===== src/rtl/sram_frame_reader.sv =====
// Avalon read master that streams a frame buffer from SRAM into a first-word
// fall-through pixel FIFO. Credit-based flow control keeps the FIFO from overflowing.
module sram_frame_reader #(
  parameter int          AVN_AW      = 19,
  parameter int          AVN_DW      = 16,
  parameter int unsigned BASE_ADDR   = 0,
  parameter int          FRAME_WORDS = 307200,
  parameter int          FIFO_DEPTH  = 16,
  parameter int          RD_LATENCY  = 1
) (
  input  logic              clk,
  input  logic              reset_n,
  input  logic              frame_start,
  input  logic              bus_grant,
  output logic              avn_read,
  output logic [AVN_AW-1:0] avn_address,
  input  logic [AVN_DW-1:0] avn_readdata,
  output logic              pix_valid,
  output logic [AVN_DW-1:0] pix_data,
  input  logic              pix_ready,
  output logic              frame_done,
  output logic              underflow
);

  localparam int PTR_W = $clog2(FIFO_DEPTH) + 1;
  localparam int CNT_W = $clog2(FRAME_WORDS + 1);
  localparam int INF_W = $clog2(RD_LATENCY + 1);
  localparam int BYTES = AVN_DW / 8;
  localparam logic [AVN_AW-1:0] BASE     = AVN_AW'(BASE_ADDR);
  localparam logic [CNT_W-1:0]  LAST_CNT = CNT_W'(FRAME_WORDS - 1);

  typedef enum logic [1:0] {
    IDLE,
    FETCH,
    DRAIN
  } state_t;

  state_t                state_q, state_d;
  logic [CNT_W-1:0]      word_cnt_q;
  logic [RD_LATENCY-1:0] vld_q, vld_d;
  logic [RD_LATENCY-1:0] last_q, last_d;
  logic [PTR_W-1:0]      wr_ptr_q, rd_ptr_q;
  logic [PTR_W-1:0]      fifo_count;
  logic [INF_W-1:0]      inflight;
  logic [AVN_DW-1:0]     mem [FIFO_DEPTH];
  logic                  underflow_q, frame_done_q, last_written_q;

  logic fifo_empty, fifo_full, credit_ok;
  logic issue, last_issue, tail_vld, tail_last, push, pop;

  assign fifo_count = wr_ptr_q - rd_ptr_q;
  assign fifo_empty = (wr_ptr_q == rd_ptr_q);
  assign fifo_full  = ((wr_ptr_q ^ rd_ptr_q) == {1'b1, {(PTR_W-1){1'b0}}});

  // NOTE: blocking '=' is correct inside always_comb; it accumulates within one evaluation.
  always_comb begin
    inflight = '0;
    for (int i = 0; i < RD_LATENCY; i++) begin
      inflight = inflight + INF_W'(vld_q[i]);
    end
  end

  // Count in-flight returns as already occupying FIFO slots.
  assign credit_ok  = (32'(fifo_count) + 32'(inflight)) < 32'(FIFO_DEPTH);
  assign issue      = (state_q == FETCH) && bus_grant && credit_ok && !frame_start;
  assign last_issue = issue && (word_cnt_q == LAST_CNT);

  assign tail_vld  = vld_q[RD_LATENCY-1];
  assign tail_last = last_q[RD_LATENCY-1];
  assign push      = tail_vld && !fifo_full;
  assign pop       = pix_ready && pix_valid;

  // Latency tracker: each issued read walks toward the tail alongside its last-word tag.
  always_comb begin
    vld_d     = '0;
    last_d    = '0;
    vld_d[0]  = issue;
    last_d[0] = last_issue;
    for (int i = 1; i < RD_LATENCY; i++) begin
      vld_d[i]  = vld_q[i-1];
      last_d[i] = last_q[i-1];
    end
  end

  // NOTE: defaults first in always_comb so no path leaves state_d unassigned (no latch).
  always_comb begin
    state_d = state_q;
    if (frame_start) begin
      state_d = FETCH;
    end else begin
      case (state_q)
        IDLE:    state_d = IDLE;
        FETCH:   if (last_issue) state_d = DRAIN;
        DRAIN:   if ((inflight == '0) && last_written_q) state_d = IDLE;
        default: state_d = IDLE;
      endcase
    end
  end

  // NOTE: sequential state uses '<=' so every register samples pre-edge values.
  always_ff @(posedge clk or negedge reset_n) begin
    if (!reset_n) begin
      state_q        <= IDLE;
      word_cnt_q     <= '0;
      vld_q          <= '0;
      last_q         <= '0;
      wr_ptr_q       <= '0;
      rd_ptr_q       <= '0;
      underflow_q    <= 1'b0;
      frame_done_q   <= 1'b0;
      last_written_q <= 1'b0;
    end else begin
      state_q <= state_d;
      if (frame_start) begin
        // Restart: flush FIFO, drop every in-flight return, clear sticky status.
        word_cnt_q     <= '0;
        vld_q          <= '0;
        last_q         <= '0;
        wr_ptr_q       <= '0;
        rd_ptr_q       <= '0;
        underflow_q    <= 1'b0;
        frame_done_q   <= 1'b0;
        last_written_q <= 1'b0;
      end else begin
        vld_q        <= vld_d;
        last_q       <= last_d;
        frame_done_q <= push && tail_last;
        if (issue)              word_cnt_q     <= word_cnt_q + 1'b1;
        if (push)               wr_ptr_q       <= wr_ptr_q + 1'b1;
        if (pop)                rd_ptr_q       <= rd_ptr_q + 1'b1;
        if (pix_ready && !pix_valid) underflow_q <= 1'b1;
        if (push && tail_last)  last_written_q <= 1'b1;
      end
    end
  end

  // NOTE: the storage array has no reset; the pointers alone define which entries are live.
  always_ff @(posedge clk) begin
    if (push) mem[wr_ptr_q[PTR_W-2:0]] <= avn_readdata;
  end

  assign avn_read    = issue;
  assign avn_address = BASE + AVN_AW'(32'(word_cnt_q) * BYTES);
  assign pix_valid   = !fifo_empty;
  assign pix_data    = pix_valid ? mem[rd_ptr_q[PTR_W-2:0]] : '0;
  assign frame_done  = frame_done_q;
  assign underflow   = underflow_q;

endmodule


===== config.mk =====
export PLATFORM = ihp-sg13g2
export DESIGN_NAME = sram_frame_reader
export DESIGN_NICKNAME = d
export VERILOG_FILES = /design/src/rtl/sram_frame_reader.sv
export SDC_FILE = /design/constraint.sdc
export NUM_CORES = 1
export LEC_CHECK = 0
export ABC_AREA = 1
export CAP_MARGIN = 25
export CORE_MARGIN = 25
export CORE_UTILIZATION = 55
export DETAILED_ROUTE_END_ITERATION = 6
export DONT_BUFFER_PORTS = 1
export GPL_ROUTABILITY_DRIVEN = 0
export PLACE_DENSITY = 0.72
export SYNTH_ARGS = -nofsm -noshare
export SYNTH_HDL_FRONTEND = slang
export SYNTH_SLANG_ARGS = --single-unit

===== constraint.sdc =====
create_clock -name clk -period 1.93 [get_ports clk]
set_clock_uncertainty 0.05 [all_clocks]
set_input_delay 0.386 -clock clk [delete_from_list [all_inputs] [get_ports clk]]
set_output_delay 0.386 -clock clk [all_outputs]
set_load 0.03 [all_outputs]

# ---- Yosys cells after proc, flatten, opt, wreduce, memory -nomap -nowiden
# Memory sizes are Yosys's and may differ from the RTL's.
# Cells that the tools add are included.
dict set report word_totals {
  regBits 36
  mem_bits_rw 256
  inputBits 21
  output_inout_bits 39
  elab_cells 63
  memories 1
}
# memory depth width read_ports rd_clocked_by_memory_dff write_ports line
set memory_table {}
lappend memory_table {mem 16 16 1 0 1 45} ;# logic [AVN_DW-1:0] mem [FIFO_DEPTH];
dict set report op_classes {
  add_sub_neg 5
  order_cmp 1
  n_eq_ne 7
  n_mux 20
  bitwise_logic 2
  n_reduce_logical 18
}
# cell n
set op_table {}
lappend op_table {{$mux 19} 2}
lappend op_table {{$mux 5} 4}
lappend op_table {{$add 19x1->19 const B} 1}
lappend op_table {{$eq 19x19->1 const B} 1}
lappend op_table {{$mux 16} 1}
lappend op_table {{$add 5x1->5 const B} 2}
lappend op_table {{$reduce_bool 2->1} 5}
lappend op_table {{$logic_and 1x1->1} 9}
lappend op_table {{$mux 1} 9}
lappend op_table {{$add 5x1->6} 1}
lappend op_table {{$lt 6x5->1 const B} 1}
lappend op_table {{$mux 2} 3}
lappend op_table {{$ne 3x3->1 const B} 2}
lappend op_table {{$eq 5x5->1} 1}
lappend op_table {{$eq 5x5->1 const B} 1}
lappend op_table {{$sub 5x5->5} 1}
lappend op_table {{$xor 5x5->5} 1}
lappend op_table {{$pmux 2 s2} 1}
lappend op_table {{$logic_not 1->1} 3}
lappend op_table {{$eq 2x1->1 const B} 1}
lappend op_table {{$eq 2x2->1 const B} 1}
lappend op_table {{$reduce_and 2->1} 1}
lappend op_table {{$not 1->1} 1}

# ---- Logic depth before layout (Yosys ltp)
# Gate-level depths: netlist of run 1.
dict set report logic_depth {
  depth_word 9
  depth_mapped 16
  depth_no_buf 14
}

# ---- Worst setup path after synthesis of run 1
# OpenSTA, ideal clock, no wires.
dict set report synth_path {
  path_kind {register to output}
  start {register wr_ptr_q[3]}
  end {output port pix_data[10]}
  arrival_time_ns 1.355
  required_time_ns 1.494
  setup_slack_ns 0.139
  path_stages_with_launch 11
  path_cell_list {dfrbpq_1 buf_8 xnor2_1 o21ai_1 nor2_2 nand2_2 a21oi_2 nand2_1 inv_1 buf_1 a21oi_1}
}
dict set report synth_between {
  elab_chain_cells 2
}
# item line
set synth_lines {}
lappend synth_lines {{start: declaration} 42} ;# logic [PTR_W-1:0] wr_ptr_q, rd_ptr_q;
lappend synth_lines {{start signal: assignment} 129} ;# if (push) wr_ptr_q <= wr_ptr_q + 1'b1;
lappend synth_lines {{$eq 5x5->1} 52} ;# assign fifo_empty = (wr_ptr_q == rd_ptr_q);
lappend synth_lines {{$mux 16} 145} ;# assign pix_data = pix_valid ? mem[rd_ptr_q[PTR_W-2:0]] : '0;
lappend synth_lines {{end: declaration} 19} ;# output logic [AVN_DW-1:0] pix_data,
# No other way between the ends.

# ---- Final worst setup path of run 1
dict set report layout_path {
  start {register rd_ptr_q[0]}
  end {output port pix_data[9]}
}
dict set report layout_between {
  elab_chain_cells 2
  elab_cells_between_ends 3
}
# item line
set layout_lines {}
lappend layout_lines {{start: declaration} 42}
lappend layout_lines {{start signal: assignment} 130} ;# if (pop) rd_ptr_q <= rd_ptr_q + 1'b1;
lappend layout_lines {{$mem_v2 16x16 / $eq 5x5->1 (equally long branches)} --}
lappend layout_lines {{$mux 16 (*)} 145}
# Every way passes the cells marked *; elsewhere a longest branch is shown, timed or not.

==> summary.md, run 1 <==
| Metric | Value |
|---|---|
| Drc violations | 0 |
| Failing checks | negative setup slack |
| Syn Std Cell Area | 25500 sq um |
| Worst Path Required | 1.49 ns |
| Antenna fix cells | 0 |
| Maximum root-to-sink buffer count | 3 |
| Synth area leader | dfrbpq_1 |
| FF-to-FF End | mem[10][9]$_DFFE_PP_ |
| IO Port Bufs | 0 |
| Vias post-DR | 12.0k |
| Synth Flop Type | dfrbpq_1 |
| Sequential Area | 14300 sq um |
| Dpl hpwl | 39.2 mm |
| Multi-input gate area | 9660 sq um |
| Worst hold stages | 1 |
| Detailed Routing Iterations Pass 1 | 7 |
| Max-Cap Viols | 0 |
| P per Cell Area | 462 nW/um^2 |
| Total CTS buffers | 46 |
| Largest net degree at the start of global routing | 37 |
| Min-delay src | frame_start |
| Crit-path leading delay family | buffers and inverters |
| First-pass GRT wire length | 82.4 mm |
| Synth cell types | 30 |
| Maximum VDD drop | 16.0 mV |
| Setup crit start kind | flop |
| Die Height | 265 um |
| Root Buffer | buf_8 |
| Outcome | complete, but fails checks |
| WL Metal2 | 27.8 mm |
| Pins over their fanout limit | 0 |
| Max-slew violations | 0 |
| Syn Area/Cell | 16.1 sq um |
| Synth cell count leaders | nand2_1, dfrbpq_1, o21ai_1 |
| Post-Synthesis Cells | 1578 |
| CTS tree | done |
| Nets | 2023 |
| CORE AREA | 45400 sq um |
| Crit. End Element | primary output |
| Final ANT Viol Nets | 0 |
| Smallest hold slack | 0.0830 ns |
| Ratio of cells with drive above 1 in the final layout | 14.2% |
| Worst R2R Setup Slack | 0.05 ns |
| Routed len/inst | 27.0 um |
| Most used cell, CP | nand3_1 |
| Min setup slack post-route | -0.0158 ns |
| WP data arrival | 1.51 ns |
| Die area | 70400 sq um |
| CTS hold repair buffers | 0 |
| Row cnt | 56 |
| Endpoint, Worst Hold | underflow$_DFFE_PN0P_ |
| Fin crit period | 1.95 ns |
| Synth Warn # | 1 |
| Cell Chain, Critical Path | buf_2, buf_4, buf_2, nand2b_1, nand3_1, nand3_1, nand3_1, a21oi_2, buf_8 |
| CP peak stage delay | 0.24 ns |
| R2R Path Start | rd_ptr_q[0]$_DFFE_PN0P_ |
| Die Width | 265 um |
| Gr usage total | 9.99% |
| Pwr Total | 0.0146 W |
| Final setup violation count | 2 |
| Worst r2r path cells | 13 |
| Crit path max fanout | 8 |
| Initial Utilization | 56.1% |
| Leakage power | 1120 nW |
| Fill cell count | 2111 |
| Buf/Inv on CP | 4 |
| Initial antenna violation count | 0 |
| Top-count cell post-synth | nand2_1 |
| Tcrit/Tclk final | 101% |
| F_max | 0.514 GHz |
| Max transition margin | 87.7% |
| Setup CP Type | flop to primary output |
| Post-Route WL | 54.1 mm |
| Number of synthesized register bits | 292 |
| Grt ovf | 0 |
| Vias in the first global route | 11.6k |
| Worst Tran Pin Value | 0.307 ns |
| TritonCTS Sinks | 292 |
| Tapcells inserted | 0 |
| IO Pins | 60 |
| Iter 0 DRT Violations | 798 |
| Final hold viol count | 0 |
| Clk Latency, worst-skew pair | 0.31 ns |
| DR vias/cell | 5.97 |
| WL Metal4 | 2.39 mm |
| Clock transition at path regs | 0.03 ns |
| Min-Delay Path Class | input port to flop |
| Area Growth Syn to Fin | 23.7% |
| CP max-delay cell | dfrbpq_2 |
| Setup repair after global routing missed its margin | yes |
| Synth area leaders | dfrbpq_1, o21ai_1, nand2_1, nand3_1, nand2b_1 |
| Top-area cell type share of the netlist area | 56.1% |
| CTS H-tree depth | 3 |
| Seq/Total Area, Yosys | 56.1% |
| DR WL Metal3 | 24.0 mm |
worst max-delay path by stage:
stage                            start           end  slack, ns  cells after the start
3_5_place_dp   rd_ptr_q[1]$_DFFE_PN0P_   pix_data[9]      -0.01                      9
6_report       rd_ptr_q[0]$_DFFE_PN0P_   pix_data[9]      -0.02                      9
4_1_cts        rd_ptr_q[0]$_DFFE_PN0P_   pix_data[5]      -0.04                      8
5_1_grt        rd_ptr_q[1]$_DFFE_PN0P_  pix_data[13]      -0.13                     11
3_3_place_gp   rd_ptr_q[1]$_DFFE_PN0P_  pix_data[10]       0.04                      9
2_1_floorplan  wr_ptr_q[3]$_DFFE_PN0P_  pix_data[10]       0.14                     10
report_power, final:
group,switching [W],internal [W]
clock network,0.00179,0.00335
logic,0.000685,0.000549
registers,0.000144,0.00805
cell type report:
cell class | instances | share of cell area [%]
clock buffers | 49 | 6.43
clock inverters | 1 | 0.0345
inverters | 57 | 1.09
multi-input cells | 1088 | 30.6
flip-flops and latches | 292 | 45.4
tie cells | 257 | 5.92
repair buffers | 260 | 10.5
metal layers:
layer   GRT usage [%]  up-vias  part of all wire, %
Metal5              0        -                0.033
Metal3           16.1      356                   44
Metal1              -     6070                    -
Metal2           24.6     5531                   51
Metal4         0.0867        4                  4.4
registers in the layout (all words and copies together), names as in the netlist:
| name | cells |
|---|---|
| last_q | 1 |
| tail_vld | 1 |
| mem | 256 |
| wr_ptr_q | 5 |
| frame_done | 1 |
| state_q | 2 |
| rd_ptr_q | 5 |
| last_written_q | 1 |
| underflow | 1 |
| word_cnt_q | 19 |
cell families after synthesis:
kind of cell              after synthesis  synth area share, %
AOI/OAI and AO/OA                     384                 14.3
xor gates and xnor gates                2                0.114
buffers and inverters                 196                 6.40
DFF                                   292                 56.1
other                                   2               0.0570
and+or+nand+nor                       702                 23.0
cell usage in the layout, fill, tap and decap left out:
cell type,synthesis,final
dfrbpq_2,0,5
a21oi_2,14,25
nor2_2,18,21
buf_8,5,57
nand2b_1,119,119
nor3_2,6,11
a22oi_1,27,27
buf_16,2,47
a221oi_1,3,3
inv_4,0,5
nor2b_1,8,8
o21ai_1,257,257
dfrbpq_1,292,287
buf_2,38,40
a21o_1,2,2
nor2_1,43,40
nor3_1,37,32
xnor2_1,2,2
a21oi_1,81,70
nand2_1,307,302
and3_1,3,3
buf_1,83,123
nand3_1,131,131
nand4_1,6,6
tielo,1,1
inv_1,54,47
and2_1,3,3
buf_4,11,42
tiehi,1,256
nand2_2,20,25
nor4_1,1,1
inv_2,3,6
timing repair:
action	in CTS	in global routing
setup endpoints to repair	24	57
setup buffers	19	25
gates resized for setup	109	49
pin swaps	15	25
per-stage QoR:
step	utilization (%)	setup WS [ns]	cell area [sq um]	TNS, ns	instances
detailed placement	62.1	-0.00953	28200	-0.00953	1913
floorplan	-	0.139	27300	0	1833
finish	69.4	-0.0158	31500	-0.0163	2004
global route	69.4	-0.127	31500	-1.55	2004
global placement	62.1	0.0387	28200	0	1913
CTS	68.1	-0.0363	30900	-0.131	1982
No activity file was read; power rests on OpenSTA's default activity.
==> inputs of run 2 (changes only) <==
--- a/config.mk
+++ b/config.mk
@@ -12,6 +12,7 @@
 export DETAILED_ROUTE_END_ITERATION = 6
 export DONT_BUFFER_PORTS = 1
 export GPL_ROUTABILITY_DRIVEN = 0
+export MAX_ROUTING_LAYER = Metal4
 export PLACE_DENSITY = 0.72
 export SYNTH_ARGS = -nofsm -noshare
 export SYNTH_HDL_FRONTEND = slang
==> run 2 against run 1 <==
  * The flow still finishes with violations (negative setup slack)
  * Design area is the same
  * Total power is essentially flat
  * Sequential power is essentially flat
  * Clock power is essentially flat
  * Flip-flop and latch count is the same
  * First-iteration DRC count shrank 4.5%
  * Die area is the same
  * Clock-buffer cell count is the same
  * Combinational power is essentially flat
  * Critical path type unchanged
  * Critical endpoint unchanged
  * Largest cell class unchanged
  * Largest power group unchanged
==> summary.md, run 2 (synthesized netlist as in run 1, its figures left out) <==
| Metric | Value |
|---|---|
| Min-Delay Path Class | input port to flop |
| Worst Path Required | 1.49 ns (about the same) |
| P per Cell Area | 462 nW/um^2 (about the same) |
| Grt ovf | 0 (unchanged) |
| Post-place setup slack | -0.00953 ns (unchanged) |
| Die area | 70400 sq um (unchanged) |
| Maximum VDD drop | 16.1 mV (+0.87%) |
| Largest net degree at the start of global routing | 37 (unchanged) |
| Min setup slack post-route | -0.0264 ns (-0.0106 ns) |
| Iter 0 DRT Violations | 762 (-4.5%) |
| Nets | 2023 (unchanged) |
| WL Metal2 | 27.6 mm (-0.77%) |
| Drc violations | 0 (unchanged) |
| Max-Cap Viols | 0 (unchanged) |
| Pwr Total | 0.0146 W (about the same) |
| Routed len/inst | 27.0 um (about the same) |
| Max FFs per register | 256 (unchanged) |
| Final ANT Viol Nets | 0 (unchanged) |
| Commonest non-fill, non-tap cell in the layout | nand2_1 |
| Setup crit start kind | flop |
| Root Buffer | buf_8 |
| Crit. End Element | primary output |
| Fin crit period | 1.96 ns (+0.0106 ns) |
| Max-slew violations | 0 (unchanged) |
| F_max | 0.511 GHz (-0.54%) |
| CTS hold repair buffers | 0 (unchanged) |
| Tapcells inserted | 0 (unchanged) |
| Leakage power | 1120 nW (unchanged) |
| Setup CP Type | flop to primary output |
| Initial Utilization | 56.1% (unchanged) |
| Outcome | complete, but fails checks |
| DR vias/cell | 5.98 (+0.24%) |
| Gr usage total | 13.8% (+3.8 points) |
| Total CTS buffers | 46 (unchanged) |
| Final hold viol count | 0 (unchanged) |
| Maximum root-to-sink buffer count | 3 (unchanged) |
| Max transition margin | 88.2% (+0.46 points) |
| Clock transition at path regs | 0.03 ns (about the same) |
| Detailed Routing Iterations Pass 1 | 5 (-2) |
| TritonCTS Sinks | 292 (unchanged) |
| WP data arrival | 1.52 ns (about the same) |
| Initial antenna violation count | 0 (unchanged) |
| Row cnt | 56 (unchanged) |
| IO Port Bufs | 0 (unchanged) |
| Final setup TNS | -0.0300 ns (-0.0137 ns) |
| CTS H-tree depth | 3 (unchanged) |
| IO Pins | 60 (unchanged) |
| DR WL Metal3 | 23.9 mm (-0.20%) |
| Post-Route WL | 54.1 mm (about the same) |
| Pins over their fanout limit | 0 (unchanged) |
| Vias post-DR | 12.0k (+0.24%) |
| Dpl hpwl | 39.2 mm (unchanged) |
| Setup repair after global routing missed its margin | yes |
| Tcrit/Tclk final | 101% (+0.55 points) |
| Core Util, Final | 69.4% (unchanged) |
| Most frequent cells in the layout | nand2_1, dfrbpq_1, o21ai_1 |
| Ratio of cells with drive above 1 in the final layout | 14.2% (unchanged) |
| Failing checks | negative setup slack |
| Final setup violation count | 2 (unchanged) |
| Antenna fix cells | 0 (unchanged) |
| Clk Latency, worst-skew pair | 0.31 ns (about the same) |
| Die Height | 265 um (unchanged) |
| First-pass GRT wire length | 82.5 mm (+0.20%) |
| Die Width | 265 um (unchanged) |
| CORE AREA | 45400 sq um (unchanged) |
| Vias in the first global route | 11.7k (+0.73%) |
| Area Growth Syn to Fin | 23.7% (unchanged) |
| WL Metal4 | 2.62 mm (+9.8%) |
| Crit path max fanout | 8 (unchanged) |
| CTS tree | done |
| Worst Tran Pin Value | 0.296 ns (-0.0115 ns) |
==> run 2: timing repair <==
action | in CTS | in global routing
resized for setup | 109 | 49
setup buffers | 19 | 25
pin swaps | 15 | 25
endpoints found under the setup margin | 24 | 61
==> run 2: path summary, 6_finish.rpt <==
path,from,end,slack [ns],cells after the start
worst max-delay path,rd_ptr_q[0]$_DFFE_PN0P_,pix_data[9],-0.03,9
worst min-delay path,frame_start,underflow$_DFFE_PN0P_,0.08,1
worst max register to register,rd_ptr_q[0]$_DFFE_PN0P_,mem[14][13]$_DFFE_PP_,0.07,13
worst min register to register,last_q$_DFF_PN0_,frame_done$_DFF_PN0_,0.22,2
max in group asynchronous,reset_n,word_cnt_q[3]$_DFFE_PN0P_,1.66,0
min in group asynchronous,reset_n,frame_done$_DFF_PN0_,0.13,0
==> run 2: worst max-delay path, cell delays in order (launching register included) <==
cell	delay [ns]
dfrbpq_2	0.24
buf_2	0.13
buf_4	0.11
buf_2	0.13
nand2b_1	0.06
nand3_1	0.09
nand3_1	0.06
nand3_1	0.15
a21oi_2	0.12
buf_8	0.11
==> run 2: report_power, final <==
part	total [W]	internal (W)	switching, W
sequential	0.00819	0.00805	0.000144
combinational	0.00123	0.000549	0.000682
clock	0.00513	0.00335	0.00179
==> run 2: routing by layer <==
layer   vias to the layer above  track usage [%]  part of all wire (%)
Metal5                        -                -                     0
Metal3                      420             16.1                    44
Metal1                     6076                -                     -
Metal4                        0            0.192                   4.8
Metal2                     5494             24.5                    51
==> run 2: cell type report <==
class	instances	area, sq um
fill	2111	13900
clock inverter	1	10.9
sequential	292	14300
clock buffer	49	2030
timing repair buffer	260	3310
tie	257	1870
inverter	57	343
multi-input combinational	1088	9660
==> run 2: per-stage QoR <==
stage	cells	hold WS (ns)	cell area (sq um)
2_1_floorplan	1833	0.206	27300
3_3_place_gp	1913	0.211	28200
3_5_place_dp	1913	0.213	28200
4_1_cts	1982	0.0660	30900
5_1_grt	2004	0.0477	31500
6_report	2004	0.0826	31500
